This design was run with modified .lib files in place of the original ASAP7 PDK's. Gate delays, capacitances and power were changed (see the excerpt below), so these are not the results of the original ASAP7. The PDK's .lef, .gds and wire RC files are unchanged.

**config.mk**
```make
export PLATFORM = asap7
export DESIGN_NAME = spi_xfer_arbiter
export DESIGN_NICKNAME = d
export VERILOG_FILES = /design/src/rtl/spi_xfer_arbiter.sv
export SDC_FILE = /design/constraint.sdc
export NUM_CORES = 1
export LEC_CHECK = 0
export BC_NLDM_LIB_FILES = /design/modified/asap7sc7p5t_AO_RVT_FF_nldm_211120.lib /design/modified/asap7sc7p5t_INVBUF_RVT_FF_nldm_220122.lib /design/modified/asap7sc7p5t_OA_RVT_FF_nldm_211120.lib /design/modified/asap7sc7p5t_SIMPLE_RVT_FF_nldm_211120.lib /design/modified/asap7sc7p5t_SEQ_RVT_FF_nldm_220123.lib
export BUFFER_PORTS_ARGS = -buffer_cell BUFx2_ASAP7_75t_R
export CAP_MARGIN = 10
export CORE_MARGIN = 2
export CORE_UTILIZATION = 45
export CORNER = BC
export CTS_CLUSTER_SIZE = 14
export DETAILED_ROUTE_END_ITERATION = 10
export PLACE_DENSITY = 0.88
export SYNTH_ARGS = -nofsm -noshare
export SYNTH_HDL_FRONTEND = slang
export SYNTH_SLANG_ARGS = --single-unit
export TNS_END_PERCENT = 1
```
**constraint.sdc**
```tcl
# times in ps, capacitances in fF
create_clock -name i_clk -period 230 [get_ports i_clk]
set_clock_uncertainty 10 [all_clocks]
set_input_delay 23 -clock i_clk [delete_from_list [all_inputs] [get_ports i_clk]]
set_output_delay 23 -clock i_clk [all_outputs]
set_load 1 [all_outputs]
```
**src/rtl/spi_xfer_arbiter.sv**
```systemverilog
// Round-robin arbiter sharing one SPI master between two requesters.
// Latches the winner's word and mode, settles CKP/CPH, pulses start and reports completion or timeout.
module spi_xfer_arbiter #(
    parameter int DATA_W    = 16,
    parameter int SETUP_CYC = 2,
    parameter int TIMEOUT   = 64
) (
    input  logic              i_clk,
    input  logic              i_reset,     // active-low, synchronous
    input  logic              i_req0,
    input  logic              i_req1,
    input  logic [DATA_W-1:0] i_txd0,
    input  logic [DATA_W-1:0] i_txd1,
    input  logic [1:0]        i_mode0,
    input  logic [1:0]        i_mode1,
    output logic              o_gnt0,
    output logic              o_gnt1,
    output logic              o_done0,
    output logic              o_done1,
    output logic              o_err,
    output logic [DATA_W-1:0] o_rxd,
    output logic              o_m_start,
    output logic [DATA_W-1:0] o_m_txd,
    output logic              o_m_ckp,
    output logic              o_m_cph,
    output logic              o_m_cs_sel,
    input  logic              i_m_done,
    input  logic [DATA_W-1:0] i_m_rxd
);

    localparam int CNT_MAX = (TIMEOUT > SETUP_CYC) ? TIMEOUT : SETUP_CYC;
    localparam int CNT_W   = $clog2(CNT_MAX);

    typedef enum logic [2:0] {
        ST_IDLE,
        ST_SETUP,
        ST_START,
        ST_BUSY,
        ST_COMPLETE
    } state_t;

    state_t             r_state;
    state_t             w_state_next;
    logic [CNT_W-1:0]   r_cnt;
    logic               r_sel;
    logic               r_rr;
    logic               r_err;
    logic               r_ckp;
    logic               r_cph;
    logic [DATA_W-1:0]  r_txd;
    logic [DATA_W-1:0]  r_rxd;
    logic               w_win;
    logic               w_any_req;
    logic               w_timeout;
    logic               w_owned;

    assign w_any_req = i_req0 | i_req1;
    // With both requesting, the round-robin pointer names the one not served last.
    assign w_win     = (i_req0 & i_req1) ? r_rr : i_req1;
    assign w_timeout = (r_cnt == CNT_W'(TIMEOUT - 1));

    always_ff @(posedge i_clk) begin
        if (!i_reset) begin
            r_state <= ST_IDLE;
        end else begin
            r_state <= w_state_next;
        end
    end

    always_comb begin
        w_state_next = r_state;
        case (r_state)
            ST_IDLE: begin
                if (w_any_req) begin
                    w_state_next = ST_SETUP;
                end
            end
            ST_SETUP: begin
                if (r_cnt == CNT_W'(SETUP_CYC - 1)) begin
                    w_state_next = ST_START;
                end
            end
            ST_START: begin
                w_state_next = ST_BUSY;
            end
            ST_BUSY: begin
                if (i_m_done || w_timeout) begin
                    w_state_next = ST_COMPLETE;
                end
            end
            ST_COMPLETE: begin
                w_state_next = ST_IDLE;
            end
            default: begin
                w_state_next = ST_IDLE;
            end
        endcase
    end

    always_ff @(posedge i_clk) begin
        if (!i_reset) begin
            r_cnt <= '0;
            r_sel <= 1'b0;
            r_rr  <= 1'b0;
            r_err <= 1'b0;
            r_ckp <= 1'b0;
            r_cph <= 1'b0;
            r_txd <= '0;
            r_rxd <= '0;
        end else begin
            // Mode, word and index are captured only at grant so the SCK idle level never moves in IDLE.
            if (r_state == ST_IDLE && w_any_req) begin
                r_sel <= w_win;
                r_txd <= w_win ? i_txd1 : i_txd0;
                {r_ckp, r_cph} <= w_win ? i_mode1 : i_mode0;
            end

            if (r_state == ST_IDLE || w_state_next != r_state) begin
                r_cnt <= '0;
            end else begin
                r_cnt <= r_cnt + 1'b1;
            end

            if (r_state == ST_BUSY) begin
                r_err <= w_timeout & ~i_m_done;
                if (i_m_done) begin
                    r_rxd <= i_m_rxd;
                end
            end

            if (r_state == ST_COMPLETE) begin
                r_rr <= ~r_sel;
            end
        end
    end

    assign w_owned    = (r_state == ST_SETUP) || (r_state == ST_START) || (r_state == ST_BUSY);
    assign o_gnt0     = w_owned & ~r_sel;
    assign o_gnt1     = w_owned & r_sel;
    assign o_done0    = (r_state == ST_COMPLETE) & ~r_sel;
    assign o_done1    = (r_state == ST_COMPLETE) & r_sel;
    assign o_err      = (r_state == ST_COMPLETE) & r_err;
    assign o_rxd      = r_rxd;
    assign o_m_start  = (r_state == ST_START);
    assign o_m_txd    = r_txd;
    assign o_m_ckp    = r_ckp;
    assign o_m_cph    = r_cph;
    assign o_m_cs_sel = r_sel;

endmodule

```
**asap7_excerpts/config.mk**
```make
# From asap7/config.mk (excerpt)
# A value set with ?= is a default, which the design's own settings replace.
export DONT_USE_CELLS          = *x1p*_ASAP7* *xp*_ASAP7*
export DONT_USE_CELLS          += SDF* ICG*
export PLACE_DENSITY ?= 0.60
export MIN_ROUTING_LAYER       ?= M2
export MIN_CLK_ROUTING_LAYER   ?= M4
export MAX_ROUTING_LAYER       ?= M7
```
**asap7_excerpts/tech.lef**
```lef
# From asap7/lef/asap7_tech_1x_201209.lef (excerpt)
LAYER M1
  TYPE ROUTING ;
  DIRECTION VERTICAL ;
  PITCH 0.036 ;
  WIDTH 0.018 ;
END M1
LAYER M2
  TYPE ROUTING ;
  DIRECTION HORIZONTAL ;
  WIDTH 0.018 ;
  PITCH 0.045 0.036 ;
END M2
LAYER M3
  TYPE ROUTING ;
  DIRECTION VERTICAL ;
  PITCH 0.036 ;
  WIDTH 0.018 ;
END M3
LAYER M4
  TYPE ROUTING ;
  DIRECTION HORIZONTAL ;
  PITCH 0.048 ;
  WIDTH 0.024 ;
END M4
LAYER M5
  TYPE ROUTING ;
  DIRECTION VERTICAL ;
  PITCH 0.048 ;
  WIDTH 0.024 ;
END M5
LAYER M6
  TYPE ROUTING ;
  DIRECTION HORIZONTAL ;
  PITCH 0.064 ;
  WIDTH 0.032 ;
END M6
LAYER M7
  TYPE ROUTING ;
  DIRECTION VERTICAL ;
  PITCH 0.064 ;
  WIDTH 0.032 ;
  TYPE ROUTING ;
  DIRECTION VERTICAL ;
END M7
# From asap7/lef/asap7sc7p5t_28_R_1x_220121a.lef (excerpt)
SITE asap7sc7p5t
  CLASS CORE ;
  SIZE 0.054 BY 0.270 ;
END asap7sc7p5t
```
**asap7_excerpts/setRC.tcl**
```tcl
# From asap7/setRC.tcl (excerpt)
# Resistance in kohm and capacitance in fF, per um of wire. Final timing uses extracted values instead.
set_layer_rc -layer M2 -resistance 4.62311E-02 -capacitance 1.84542E-01
set_layer_rc -layer M3 -resistance 3.63251E-02 -capacitance 1.53955E-01
set_layer_rc -layer M4 -resistance 2.03083E-02 -capacitance 1.89434E-01
set_layer_rc -layer M5 -resistance 1.93005E-02 -capacitance 1.71593E-01
set_layer_rc -layer M6 -resistance 1.18619E-02 -capacitance 1.76146E-01
set_layer_rc -layer M7 -resistance 1.25311E-02 -capacitance 1.47030E-01
set_wire_rc -signal -resistance 3.23151E-02 -capacitance 1.73323E-01
set_wire_rc -clock -resistance 5.13971E-02 -capacitance 1.44549E-01
```
**asap7_excerpts/modified/cells.lib**
```liberty
/* modified .lib (not the original values) */
/* Excerpt of the modified library that the flow read. It holds, for a selection of cell families,
   the type with the most total area after synthesis (run 1). Some cells of the worst setup path
   after layout (run 1) are included. Delay tables are given for some arcs of that path, cut to the
   rows and columns near its slews and loads. Of an arc's conditions, only those that set its delay
   on the path are kept. Further tables are examples, with their first few index points only. Units
   and nominal conditions, the same in each file, are given once. Other cells, attributes and tables
   are omitted. */
/* /design/modified/asap7sc7p5t_AO_RVT_FF_nldm_211120.lib (modified) */
library (asap7sc7p5t_AO_RVT_FF_nldm_211120) {
  delay_model : table_lookup;
  capacitive_load_unit (1,ff);
  leakage_power_unit : "1pW";
  time_unit : "1ps";
  voltage_unit : "1V";
  nom_voltage : 0.77;
  lu_table_template (delay_template_7x7_x1) {
    variable_1 : input_net_transition;
    variable_2 : total_output_net_capacitance;
  }
  power_lut_template (power_template_7x7_x1) {
    variable_1 : input_transition_time;
    variable_2 : total_output_net_capacitance;
  }
  cell (AO21x1_ASAP7_75t_R) {
    area : 0.08748;
    leakage_power () {
      value : 36.0866;
    }
    pin (Y) {
      direction : output;
      function : "(A1 * A2) + (B)";
      timing () {
        related_pin : "A1";
        timing_sense : positive_unate;
        timing_type : combinational;
        cell_rise (delay_template_7x7_x1) {
          index_1 ("5, 10, 20");
          index_2 ("0.72, 1.44");
          values ( \
            "14.0283, 16.6162", \
            "15.0271, 17.6193", \
            "16.6809, 19.3205" \
          );
        }
      }
      internal_power () {
        related_pin : "B";
        when : "(!A1 * !A2)";
        rise_power (power_template_7x7_x1) {
          index_1 ("5, 10");
          index_2 ("0.72, 1.44, 2.88");
          values ( \
            "0.160686, 0.168246, 0.174801", \
            "0.152971, 0.159191, 0.165977" \
          );
        }
      }
    }
    pin (A1) {
      direction : input;
      capacitance : 0.558007;
    }
    pin (A2) {
      direction : input;
      capacitance : 0.570756;
    }
    pin (B) {
      direction : input;
      capacitance : 0.571017;
    }
  }
}
/* /design/modified/asap7sc7p5t_INVBUF_RVT_FF_nldm_220122.lib (modified) */
library (asap7sc7p5t_INVBUF_RVT_FF_nldm_211120) {
  lu_table_template (delay_template_7x7_x1) {
    variable_1 : input_net_transition;
    variable_2 : total_output_net_capacitance;
  }
  cell (BUFx2_ASAP7_75t_R) {
    area : 0.0729;
    leakage_power () {
      value : 61.7548;
    }
    pin (Y) {
      direction : output;
      function : "A";
    }
    pin (A) {
      direction : input;
      capacitance : 0.640517;
    }
  }
  cell (BUFx3_ASAP7_75t_R) {
    area : 0.08748;
    pin (Y) {
      direction : output;
      function : "A";
      timing () {
        related_pin : "A";
        timing_sense : positive_unate;
        timing_type : combinational;
        cell_fall (delay_template_7x7_x1) {
          index_1 ("10, 20, 40");
          index_2 ("2.88, 5.76");
          values ( \
            "16.9409, 19.9214", \
            "20.3294, 23.3156", \
            "25.5129, 28.6315" \
          );
        }
      }
    }
    pin (A) {
      direction : input;
      capacitance : 0.769799;
    }
  }
  cell (INVx1_ASAP7_75t_R) {
    area : 0.04374;
    leakage_power () {
      value : 15.0035;
    }
    pin (Y) {
      direction : output;
      function : "!A";
      timing () {
        related_pin : "A";
        timing_sense : negative_unate;
        timing_type : combinational;
        cell_rise (delay_template_7x7_x1) {
          index_1 ("5, 10, 20");
          index_2 ("0.72, 1.44, 2.88");
          values ( \
            "4.83918, 6.67921, 10.2823", \
            "6.21629, 8.24607, 11.8329", \
            "8.16516, 10.8613, 15.1098" \
          );
        }
      }
    }
    pin (A) {
      direction : input;
      capacitance : 0.69739;
    }
  }
}
/* /design/modified/asap7sc7p5t_OA_RVT_FF_nldm_211120.lib (modified) */
library (asap7sc7p5t_OA_RVT_FF_nldm_211120) {
  lu_table_template (delay_template_7x7_x1) {
    variable_1 : input_net_transition;
    variable_2 : total_output_net_capacitance;
  }
  power_lut_template (power_template_7x7_x1) {
    variable_1 : input_transition_time;
    variable_2 : total_output_net_capacitance;
  }
  cell (OA211x2_ASAP7_75t_R) {
    area : 0.11664;
    leakage_power () {
      value : 87.896;
    }
    pin (Y) {
      direction : output;
      function : "(A1 * B * C) + (A2 * B * C)";
      timing () {
        related_pin : "B";
        timing_sense : positive_unate;
        timing_type : combinational;
        when : "(A1 * !A2 * C)";
        cell_rise (delay_template_7x7_x1) {
          index_1 ("20, 40");
          index_2 ("1.44, 2.88");
          values ( \
            "24.2968, 27.3138", \
            "27.8045, 30.8472" \
          );
        }
      }
      internal_power () {
        related_pin : "C";
        when : "(!A1 * A2 * B)";
        rise_power (power_template_7x7_x1) {
          index_1 ("5, 10");
          index_2 ("1.44, 2.88");
          values ( \
            "0.275733, 0.282941", \
            "0.273176, 0.28014" \
          );
        }
      }
    }
    pin (A1) {
      direction : input;
      capacitance : 0.665634;
    }
    pin (A2) {
      direction : input;
      capacitance : 0.701615;
    }
    pin (B) {
      direction : input;
      capacitance : 0.537531;
    }
    pin (C) {
      direction : input;
      capacitance : 0.550131;
    }
  }
}
/* /design/modified/asap7sc7p5t_SIMPLE_RVT_FF_nldm_211120.lib (modified) */
library (asap7sc7p5t_SIMPLE_RVT_FF_nldm_250407) {
  lu_table_template (delay_template_7x7) {
    variable_1 : input_net_transition;
    variable_2 : total_output_net_capacitance;
  }
  cell (AND3x1_ASAP7_75t_R) {
    area : 0.08748;
    cell_leakage_power : 29.017;
    leakage_power () {
      value : 29.017;
    }
    pin (Y) {
      direction : output;
      function : "(A * B * C)";
      timing () {
        related_pin : "A";
        timing_sense : positive_unate;
        timing_type : combinational;
        cell_rise (delay_template_7x7) {
          index_1 ("5, 10, 20");
          index_2 ("0.72, 1.44, 2.88");
          values ( \
            "19.4016, 22.5549, 27.9393", \
            "20.9484, 24.0841, 29.4601", \
            "24.0144, 27.1666, 32.5595" \
          );
        }
      }
    }
    pin (A) {
      direction : input;
      capacitance : 0.829719;
    }
    pin (B) {
      direction : input;
      capacitance : 0.777808;
    }
    pin (C) {
      direction : input;
      capacitance : 0.81968;
    }
  }
  cell (NAND2x1_ASAP7_75t_R) {
    area : 0.08748;
    cell_leakage_power : 53.3066;
    leakage_power () {
      value : 53.3066;
    }
    pin (Y) {
      direction : output;
      function : "(!A) + (!B)";
      timing () {
        related_pin : "B";
        timing_sense : negative_unate;
        timing_type : combinational;
        cell_rise (delay_template_7x7) {
          index_1 ("40, 80");
          index_2 ("0.72, 1.44, 2.88");
          values ( \
            "18.395, 23.4462, 31.4625", \
            "25.1844, 31.8355, 42.3442" \
          );
        }
      }
    }
    pin (A) {
      direction : input;
      capacitance : 1.19767;
    }
    pin (B) {
      direction : input;
      capacitance : 1.19941;
    }
  }
  cell (NOR2x1_ASAP7_75t_R) {
    area : 0.08748;
    cell_leakage_power : 25.2301;
    leakage_power () {
      value : 25.2301;
    }
    pin (Y) {
      direction : output;
      function : "(!A * !B)";
      timing () {
        related_pin : "A";
        timing_sense : negative_unate;
        timing_type : combinational;
        cell_rise (delay_template_7x7) {
          index_1 ("5, 10, 20");
          index_2 ("0.72, 1.44, 2.88");
          values ( \
            "10.5026, 13.4267, 19.1458", \
            "12.3891, 15.4065, 21.1542", \
            "14.8195, 18.4171, 24.8037" \
          );
        }
      }
    }
    pin (A) {
      direction : input;
      capacitance : 1.22017;
    }
    pin (B) {
      direction : input;
      capacitance : 1.23669;
    }
  }
  cell (OR2x2_ASAP7_75t_R) {
    area : 0.08748;
    cell_leakage_power : 77.9633;
    leakage_power () {
      value : 77.9633;
    }
    pin (Y) {
      direction : output;
      function : "(A) + (B)";
    }
    pin (A) {
      direction : input;
      capacitance : 0.562637;
    }
    pin (B) {
      direction : input;
      capacitance : 0.560601;
    }
  }
  cell (OR4x1_ASAP7_75t_R) {
    area : 0.10206;
    pin (Y) {
      direction : output;
      function : "(A) + (B) + (C) + (D)";
      timing () {
        related_pin : "B";
        timing_sense : positive_unate;
        timing_type : combinational;
        cell_fall (delay_template_7x7) {
          index_1 ("10, 20");
          index_2 ("1.44, 2.88");
          values ( \
            "29.215, 34.198", \
            "31.4762, 36.4616" \
          );
        }
      }
    }
    pin (A) {
      direction : input;
      capacitance : 0.643791;
    }
    pin (B) {
      direction : input;
      capacitance : 0.601372;
    }
    pin (C) {
      direction : input;
      capacitance : 0.600087;
    }
    pin (D) {
      direction : input;
      capacitance : 0.617834;
    }
  }
}
/* /design/modified/asap7sc7p5t_SEQ_RVT_FF_nldm_220123.lib (modified) */
library (asap7sc7p5t_SEQ_RVT_FF_nldm_220123) {
  lu_table_template (delay_template_7x7) {
    variable_1 : input_net_transition;
    variable_2 : total_output_net_capacitance;
  }
  power_lut_template (passive_power_template_7x1) {
    variable_1 : input_transition_time;
  }
  cell (DFFHQNx1_ASAP7_75t_R) {
    area : 0.2916;
    leakage_power () {
      value : 105.489;
    }
    pin (QN) {
      direction : output;
      function : "IQN";
    }
    pin (CLK) {
      direction : input;
      capacitance : 0.480249;
      internal_power () {
        when : "(!D * !QN)";
        fall_power (passive_power_template_7x1) {
          index_1 ("5, 10");
          values ( \
            "0.817531, 0.810932" \
          );
        }
      }
    }
    pin (D) {
      direction : input;
      capacitance : 0.571642;
    }
    ff (IQN,IQNN) {
      clocked_on : "CLK";
      next_state : "!D";
    }
  }
  cell (DFFHQNx2_ASAP7_75t_R) {
    area : 0.30618;
    pin (QN) {
      direction : output;
      function : "IQN";
      timing () {
        related_pin : "CLK";
        timing_sense : non_unate;
        timing_type : rising_edge;
        cell_fall (delay_template_7x7) {
          index_1 ("20, 40");
          index_2 ("1.44, 2.88, 5.76");
          values ( \
            "57.8863, 63.2347, 71.7801", \
            "63.0676, 68.4117, 76.9519" \
          );
        }
      }
    }
    pin (CLK) {
      direction : input;
      capacitance : 0.480202;
    }
    pin (D) {
      direction : input;
      capacitance : 0.571829;
    }
    ff (IQN,IQNN) {
      clocked_on : "CLK";
      next_state : "!D";
    }
  }
}
```
# results with the modified .lib
The excerpt's cells in the synthesized netlist (run 1)
cells by type
  library cell      count  total area (sq um)
  DFFHQNx1          46     13.414
  OA211x2           38     4.432
  AO21x1            36     3.149
  AND3x1            24     2.100
  NAND2x1           23     2.012
  INVx1             42     1.837
  BUFx2             16     1.166
  NOR2x1            4      0.350
  OR2x2             3      0.262
  BUFx3             2      0.175
  OR4x1             1      0.102
  other types (16)  26     2.945
  total             261    31.945

Cell delays on the worst setup path of the routed design (run 1)
Loads are pin plus wire capacitance. Wire resistance can move a delay away from a plain table lookup.

launch
  kind = register to register
  clock arrival at the launching flip-flop = 43.7 ps

arc by arc
  library cell  arc        edge in and out  input wire delay (ps)  input slew (ps)  output load (fF)  arc delay (ps)  arrival at the output (ps)
  DFFHQNx2      CLK to QN  rise to fall     0.0                    30.1             3.50              67.5            111.3
  BUFx3         A to Y     fall to fall     0.2                    30.1             4.51              24.6            136.1
  OR4x1         B to Y     fall to fall     0.3                    13.0             1.89              31.3            167.7
  BUFx6f        A to Y     fall to fall     0.3                    17.4             34.21             25.5            193.4
  NAND2x1       B to Y     fall to rise     12.9                   55.5             0.79              21.6            227.9
  OA211x2       B to Y     rise to rise     0.1                    23.5             0.68              23.3            251.3

end of the path
  arrival = 251.3 ps
  data required time = 255.0 ps
  setup slack = 3.7 ps

# results with the modified .lib
==> summary.log, run 1 <==
INFO  layout         insertedDiodeCount=0
INFO  floorplan      rows=30
INFO  placed_design  place_ws=13.9ps
INFO  setup_path     end_kind=register
INFO  floorplan      floorplan.initialDensity=0.471
INFO  clock_tree     htree_num_levels=2
INFO  yosys          synth-warning-count=1
INFO  outcome        run_status=finished clean
INFO  global_route   grt_overflow=0
INFO  power          ir_drop=0.00535V
INFO  timing         worst_pin_slew=135ps
INFO  detailed_routing routed-via-count=2,957
INFO  clock_tree     clock-root-buffer=BUFx2_ASAP7_75t_R
INFO  yosys          synth.most_common_cell=DFFHQNx1_ASAP7_75t_R
INFO  detailed_routing detail_route.first_pass.iterations=4
INFO  timing         max_freq=4420MHz
INFO  setup_path     cp_max_fo=32
INFO  yosys          synth_top_area_frac=0.420
INFO  setup_path     critPathSlowestCell=DFFHQNx2_ASAP7_75t_R
INFO  timing         report.final.hold_viol_count=0
INFO  global_route   grtUsageTotal=0.0662
INFO  run            cap_viol_max_count=0
INFO  placed_design  portBuffers=97
INFO  yosys          synth.top_cells.by_count=46 x DFFHQNx1_ASAP7_75t_R, 42 x INVx1_ASAP7_75t_R, 38 x OA211x2_ASAP7_75t_R
INFO  power          power.density=17,500nW/µm²
INFO  detailed_routing drt-vias-per-instance=6.20
INFO  yosys          synth_flop_cell=DFFHQNx1_ASAP7_75t_R
INFO  yosys          post_synthesis_mean_instance_area=0.122µm²
INFO  clock_tree     worst_skew_pair.late_latency=44ps
INFO  placed_design  numPlacedInstances=408
INFO  detailed_routing initialDrtViolationCount=78
INFO  layout         drive_gt1_frac=0.561
INFO  yosys          postSynthCellCount=261
INFO  timing         post-route-worst-setup-slack=3.67ps
INFO  timing         max_slew_margin=0.578
INFO  placed_design  gp_routability_congestion=0.537
INFO  setup_path     critPathBufInv=2
INFO  setup_path     critical_path.cell_chain=BUFx3 -> OR4x1 -> BUFx6f -> NAND2x1 -> OA211x2
INFO  clock_tree     tritoncts_clock_tree=done
INFO  floorplan      dieHeight=12.4µm
INFO  global_route   grt_max_degree=33
INFO  layout         syn_to_final_growth=43.4%
INFO  layout         design.final.nets=473
INFO  detailed_routing wl_per_cell=1.86µm
INFO  clock_tree     clk_transition_reported_paths=30ps
INFO  timing         finalMaxSlewViolations=0
INFO  yosys          ys_seq_elements=46
INFO  yosys          yosys.area.top_type=DFFHQNx1_ASAP7_75t_R
INFO  yosys          largest_cells_by_area_after_synthesis=DFFHQNx1_ASAP7_75t_R 42%, OA211x2_ASAP7_75t_R 14%, AO21x1_ASAP7_75t_R 9.9%, AND3x1_ASAP7_75t_R 6.6%, NAND2x1_ASAP7_75t_R 6.3%
INFO  setup_path     crit_path_start_kind=register
INFO  detailed_routing drt_drc=0
INFO  timing         fin_crit=226ps
INFO  placed_design  place_hpwl=634µm
INFO  floorplan      die-width=12.4µm
INFO  setup_path     worst_ep_arrival_time=251ps
INFO  power          power_leakage=19.4nW
INFO  yosys          netlist_area=31.9µm²
INFO  setup_path     path_class=register to register
INFO  clock_tree     cts_inserted_buffers=5
INFO  floorplan      die_area=154µm²
INFO  global_route   first_global_vias=2,810
INFO  clock_tree     clkSinkCount=46
INFO  yosys          yosysUniqueCellTypes=27
INFO  floorplan      fp.coreArea=67.8µm²
INFO  setup_path     required=255ps
INFO  global_route   wire_length_of_the_first_global_routing_pass=1330µm
INFO  yosys          ys_async_sr_fraction=0
INFO  floorplan      io-pin-count=98
INFO  detailed_routing antenna_left=0
INFO  setup_path     crit_family=flip-flops
INFO  yosys          ys_seq_area_frac=0.420
INFO  detailed_routing routed_wirelength=885µm
INFO  yosys          net_count_synth=318
INFO  layout         final_cell_count_no_fill=477
INFO  worst_hold_path hp-class=primary input to register
INFO  timing         finalSetupViolCount=0
INFO  setup_path     crit_path_max_incr_delay=68ps
INFO  clock_tree     cts.path.max_buffers=2
INFO  timing         layout_worst_path_cycle_share=0.984
-- sequential cells by signal, summed over array words and instances, names as in the netlist --
| signal | cells |
|---|---|
| r_state | 3 |
| o_m_cph | 1 |
| r_cnt | 6 |
| o_m_cs_sel | 1 |
| r_err | 1 |
| r_rr | 1 |
| o_m_ckp | 1 |
| o_rxd | 16 |
| o_m_txd | 16 |
-- through the flow --
step           hold WS (ps)  cell area [µm²]   util  TNS (ps)  total power [mW]
5_1_grt               0.338             45.8  0.675   -0.0189             0.818
6_report               2.80             45.8  0.675         0             0.799
3_5_place_dp           35.3             40.2  0.593         0             0.583
4_1_cts              0.0583             44.9  0.663         0             0.794
3_3_place_gp           35.1             40.2  0.593         0             0.580
2_1_floorplan          22.4             31.9      -         0             0.513
-- where the power goes --
group	switching [mW]	total, mW	internal [mW]	leakage, nW
clock	0.0903	0.195	0.104	0.386
sequential	0.00819	0.376	0.368	5.30
combinational	0.0832	0.229	0.145	13.7
total	0.182	0.799	0.618	19.4
-- path summary, 6_finish.rpt --
check	end	cells past startpoint	from	slack, ps
min reg2reg	r_rr	1	r_rr	51
max	o_rxd[12]	5	r_state[1]	4
min	r_state[2]	3	i_m_done	3
max reg2reg	o_rxd[12]	5	r_state[1]	4
-- layer usage --
| metal | up-vias | part of all wire | wire (µm) | global-route usage |
|---|---|---|---|---|
| M7 | - | 0 | 0 | 0 |
| M6 | 0 | 0 | 0 | 0 |
| M5 | 0 | 0.054 | 48 | 0.0188 |
| M4 | 42 | 0.14 | 128 | 0.0442 |
| M3 | 208 | 0.47 | 412 | 0.135 |
| M2 | 1507 | 0.33 | 296 | 0.125 |
| M1 | 1200 | - | - | - |
-- what timing repair did --
action | in CTS | in global routing
setup buffers | 7 | 2
resized for setup | 5 | 3
endpoints found under the hold margin | 27 | 9
pin swaps | 1 | 2
gates cloned | 1 | 0
hold buffers | 42 | 9
setup endpoints to repair | 5 | 2
-- cell families (layout without fill, tap and decap cells) --
family                 count (synthesis)  after routing  share of synthesized area
AOI/OAI and AO/OA                     81             81                      0.266
and+or+nand+nor                       73             73                      0.210
DFF                                   46             46                      0.420
buffers and inverters                 61            217                      0.104
-- final cells by class --
cell class	instances	area, µm²
Inverter	42	1.84
Multi-Input combinational cell	154	15.4
Sequential cell	46	13.4
Timing Repair Buffer	167	12.6
Clock buffer	8	0.758
Fill cell	324	22.0
Tap cell	60	1.75
-- worst register-to-register path: stages (launching register included) --
cell and delay [ps]:
DFFHQNx2_ASAP7_75t_R 68, BUFx3_ASAP7_75t_R 25, OR4x1_ASAP7_75t_R 32, BUFx6f_ASAP7_75t_R 26, NAND2x1_ASAP7_75t_R 34, OA211x2_ASAP7_75t_R 23
-- placed cells by master, fill, tap and decap left out, types with 2 or more instances in the layout --
cell	instances
AND3x1_ASAP7_75t_R	24
AND2x2_ASAP7_75t_R	5
BUFx6f_ASAP7_75t_R	3
OR2x2_ASAP7_75t_R	2
AND3x2_ASAP7_75t_R	4
OR5x1_ASAP7_75t_R	2
OR3x1_ASAP7_75t_R	2
OA211x2_ASAP7_75t_R	38
AO21x1_ASAP7_75t_R	36
BUFx2_ASAP7_75t_R	152
AND4x1_ASAP7_75t_R	2
NAND2x2_ASAP7_75t_R	2
BUFx3_ASAP7_75t_R	19
DFFHQNx1_ASAP7_75t_R	44
DFFHQNx2_ASAP7_75t_R	2
NOR2x1_ASAP7_75t_R	3
NAND2x1_ASAP7_75t_R	22
INVx1_ASAP7_75t_R	42
Note: power is estimated with default switching activity, not from simulation.
==> inputs of run 2 (changes only) <==
--- a/config.mk
+++ b/config.mk
@@ -18,3 +18,3 @@
 export SYNTH_HDL_FRONTEND = slang
 export SYNTH_SLANG_ARGS = --single-unit
-export TNS_END_PERCENT = 1
+export TNS_END_PERCENT = 5
==> constraint.sdc (replaced) <==
# times in ps, capacitances in fF
create_clock -name i_clk -period 230 [get_ports i_clk]
set_clock_uncertainty 10 [all_clocks]
set_input_delay 69 -clock i_clk [delete_from_list [all_inputs] [get_ports i_clk]]
set_output_delay 69 -clock i_clk [all_outputs]
set_load 1 [all_outputs]
# results with the modified .lib
==> summary.log, run 2 (synthesized netlist as in run 1, its figures left out) <==
INFO  run            cap_viol_max_count=0
INFO  clock_tree     worst_skew_pair.late_latency=47ps
INFO  placed_design  portBuffers=97
INFO  detailed_routing wl_per_cell=1.90µm
INFO  clock_tree     clock-root-buffer=BUFx2_ASAP7_75t_R
INFO  clock_tree     htree_num_levels=2
INFO  floorplan      fp.coreArea=67.8µm²
INFO  setup_path     crit_family=simple AND/OR/NAND/NOR gates
INFO  layout         mostFrequentLayoutCell=BUFx2_ASAP7_75t_R
INFO  setup_path     crit_path_start_kind=register
INFO  setup_path     critical_path.cell_chain=NAND2x1 -> OR2x2 -> NOR2x2 -> BUFx3
INFO  timing         finalMaxSlewViolations=0
INFO  floorplan      floorplan.initialDensity=0.471
INFO  placed_design  gp_routability_congestion=0.552
INFO  timing         report.final.hold_viol_count=0
INFO  layout         most-common-layout-cells=97 x BUFx2_ASAP7_75t_R, 46 x DFFHQNx1_ASAP7_75t_R, 41 x INVx1_ASAP7_75t_R
INFO  timing         post-route-worst-setup-slack=-45.5ps
INFO  floorplan      dieHeight=12.4µm
INFO  layout         drive_gt1_frac=0.495
INFO  power          power_leakage=17.5nW
INFO  layout         design.final.nets=422
INFO  global_route   grtUsageTotal=0.0621
INFO  floorplan      die_area=154µm²
INFO  placed_design  placement.cell_area=41.1µm²
INFO  placed_design  place_hpwl=654µm
INFO  setup_path     critPathBufInv=1
INFO  outcome        run_status=complete, but fails checks
INFO  detailed_routing drt_drc=0
INFO  layout         stdcell_area=42.0µm²
INFO  floorplan      die-width=12.4µm
INFO  detailed_routing initialDrtViolationCount=55
INFO  detailed_routing drt-vias-per-instance=6.24
INFO  setup_path     required=151ps
INFO  setup_path     path_class=register to primary output
INFO  setup_path     r2r-start=r_state[0]
INFO  setup_path     critPathSlowestCell=DFFHQNx1_ASAP7_75t_R
INFO  global_route   grt_max_degree=37
INFO  clock_tree     clk_transition_reported_paths=35ps
INFO  layout         insertedDiodeCount=0
INFO  worst_hold_path startpoint_of_the_tightest_hold_check_path=i_m_rxd[15]
INFO  floorplan      rows=30
INFO  outcome        failed_checks=setup timing
INFO  global_route   wire_length_of_the_first_global_routing_pass=1240µm
INFO  timing         tns=-238ps
INFO  clock_tree     cts.path.max_buffers=2
INFO  detailed_routing antenna_left=0
INFO  clock_tree     clkSinkCount=46
INFO  detailed_routing detail_route.first_pass.iterations=2
INFO  layout         syn_to_final_growth=31.5%
INFO  setup_path     cp_max_fo=4
INFO  worst_hold_path min_delay_worst_endpoint=o_rxd[15]
INFO  setup_path     end_kind=primary output
INFO  layout         final_cell_count_no_fill=426
INFO  timing         rsz0062_at_grt=yes
INFO  detailed_routing routed-via-count=2,660
INFO  clock_tree     tritoncts_clock_tree=done
INFO  timing         max_slew_margin=0.789
INFO  clock_tree     holdBufCountCts=0
INFO  worst_hold_path hold-path-cell-count=2
INFO  power          power.density=17,700nW/µm²
INFO  power          ir_drop=0.00445V
INFO  setup_path     worst_r2r_path_depth=6
INFO  timing         fin_crit=275ps
INFO  timing         max_freq=3630MHz
INFO  timing         finalSetupViolCount=7
INFO  floorplan      io-pin-count=98
INFO  global_route   grt_overflow=0
INFO  timing         worst_pin_slew=67.4ps
INFO  setup_path     setup.reg_to_reg.worst_slack=4ps
INFO  setup_path     crit_path_max_incr_delay=59ps
INFO  setup_path     worst_ep_arrival_time=196ps
INFO  worst_hold_path hp-class=primary input to register
INFO  clock_tree     cts_inserted_buffers=5
INFO  timing         layout_worst_path_cycle_share=1.20
INFO  detailed_routing routed_wirelength=809µm
INFO  global_route   first_global_vias=2,559
INFO  setup_path     rr_endpoint=o_rxd[2]
INFO  placed_design  numPlacedInstances=417
-- run 2: cell types whose count changed in the layout (fill, tap and decap cells not counted), sizes merged --
cell,previous run,this run
INV,42,45
BUF,175,121
-- run 2: how the worst max path moves through the flow --
| stage | start | slack (ps) | cells past startpoint | endpoint |
|---|---|---|---|---|
| 2_1_floorplan | i_req1 | 2 | 5 | o_m_txd[10] |
| 3_3_place_gp | i_req1 | 4 | 5 | o_m_cph |
| 3_5_place_dp | i_m_done | 2 | 6 | o_rxd[2] |
| 4_1_cts | r_state[1] | -45 | 4 | o_done1 |
| 5_1_grt | r_state[1] | -54 | 4 | o_done1 |
| 6_report | r_state[0] | -45 | 4 | o_done1 |
-- run 2: metrics by stage --
stage	hold slack [ps]	power (mW)	utilization	setup slack, ps
after floorplan	46.9	0.513	-	1.56
final	27.3	0.746	0.620	-45.5
after CTS	26.1	0.746	0.618	-44.7
after global routing	24.2	0.763	0.620	-53.6
after global placement	52.2	0.589	0.606	3.56
after detailed placement	52.9	0.592	0.606	2.09
-- run 2: area by class of cell --
cell class	instances	area, µm²
timing repair buffer	116	9.07
clock inverter	3	0.292
tap	60	1.75
inverter	42	1.85
sequential	46	13.4
fill	372	25.8
clock buffer	5	0.365
multi-input combinational	154	15.3
-- run 2: worst reg2reg max path: stages, from the launching register on --
cell and delay, ps:
DFFHQNx1_ASAP7_75t_R 59, BUFx3_ASAP7_75t_R 21, BUFx4f_ASAP7_75t_R 17, OR4x1_ASAP7_75t_R 32, BUFx6f_ASAP7_75t_R 29, NAND2x1_ASAP7_75t_R 24, OA211x2_ASAP7_75t_R 24
-- run 2: per-layer routing --
metal / up-vias / GRT usage / routed length, µm
M2: 1332 / 0.120 / 287
M6: 0 / 0 / 0
M4: 46 / 0.0447 / 122
M7: - / 0 / 0
M5: 0 / 0.0241 / 43
M3: 184 / 0.117 / 356
M1: 1098 / - / -
-- run 2: timing repair --
item / CTS / global route
resized for setup: 6 / 2
setup endpoints to repair: 7 / 7
pin swaps: 1 / 1
setup buffers: 0 / 1
-- run 2: power breakdown --
group	internal [mW]	switching (mW)
Combinational	0.129	0.0773
Clock	0.0579	0.106
Sequential	0.368	0.00766
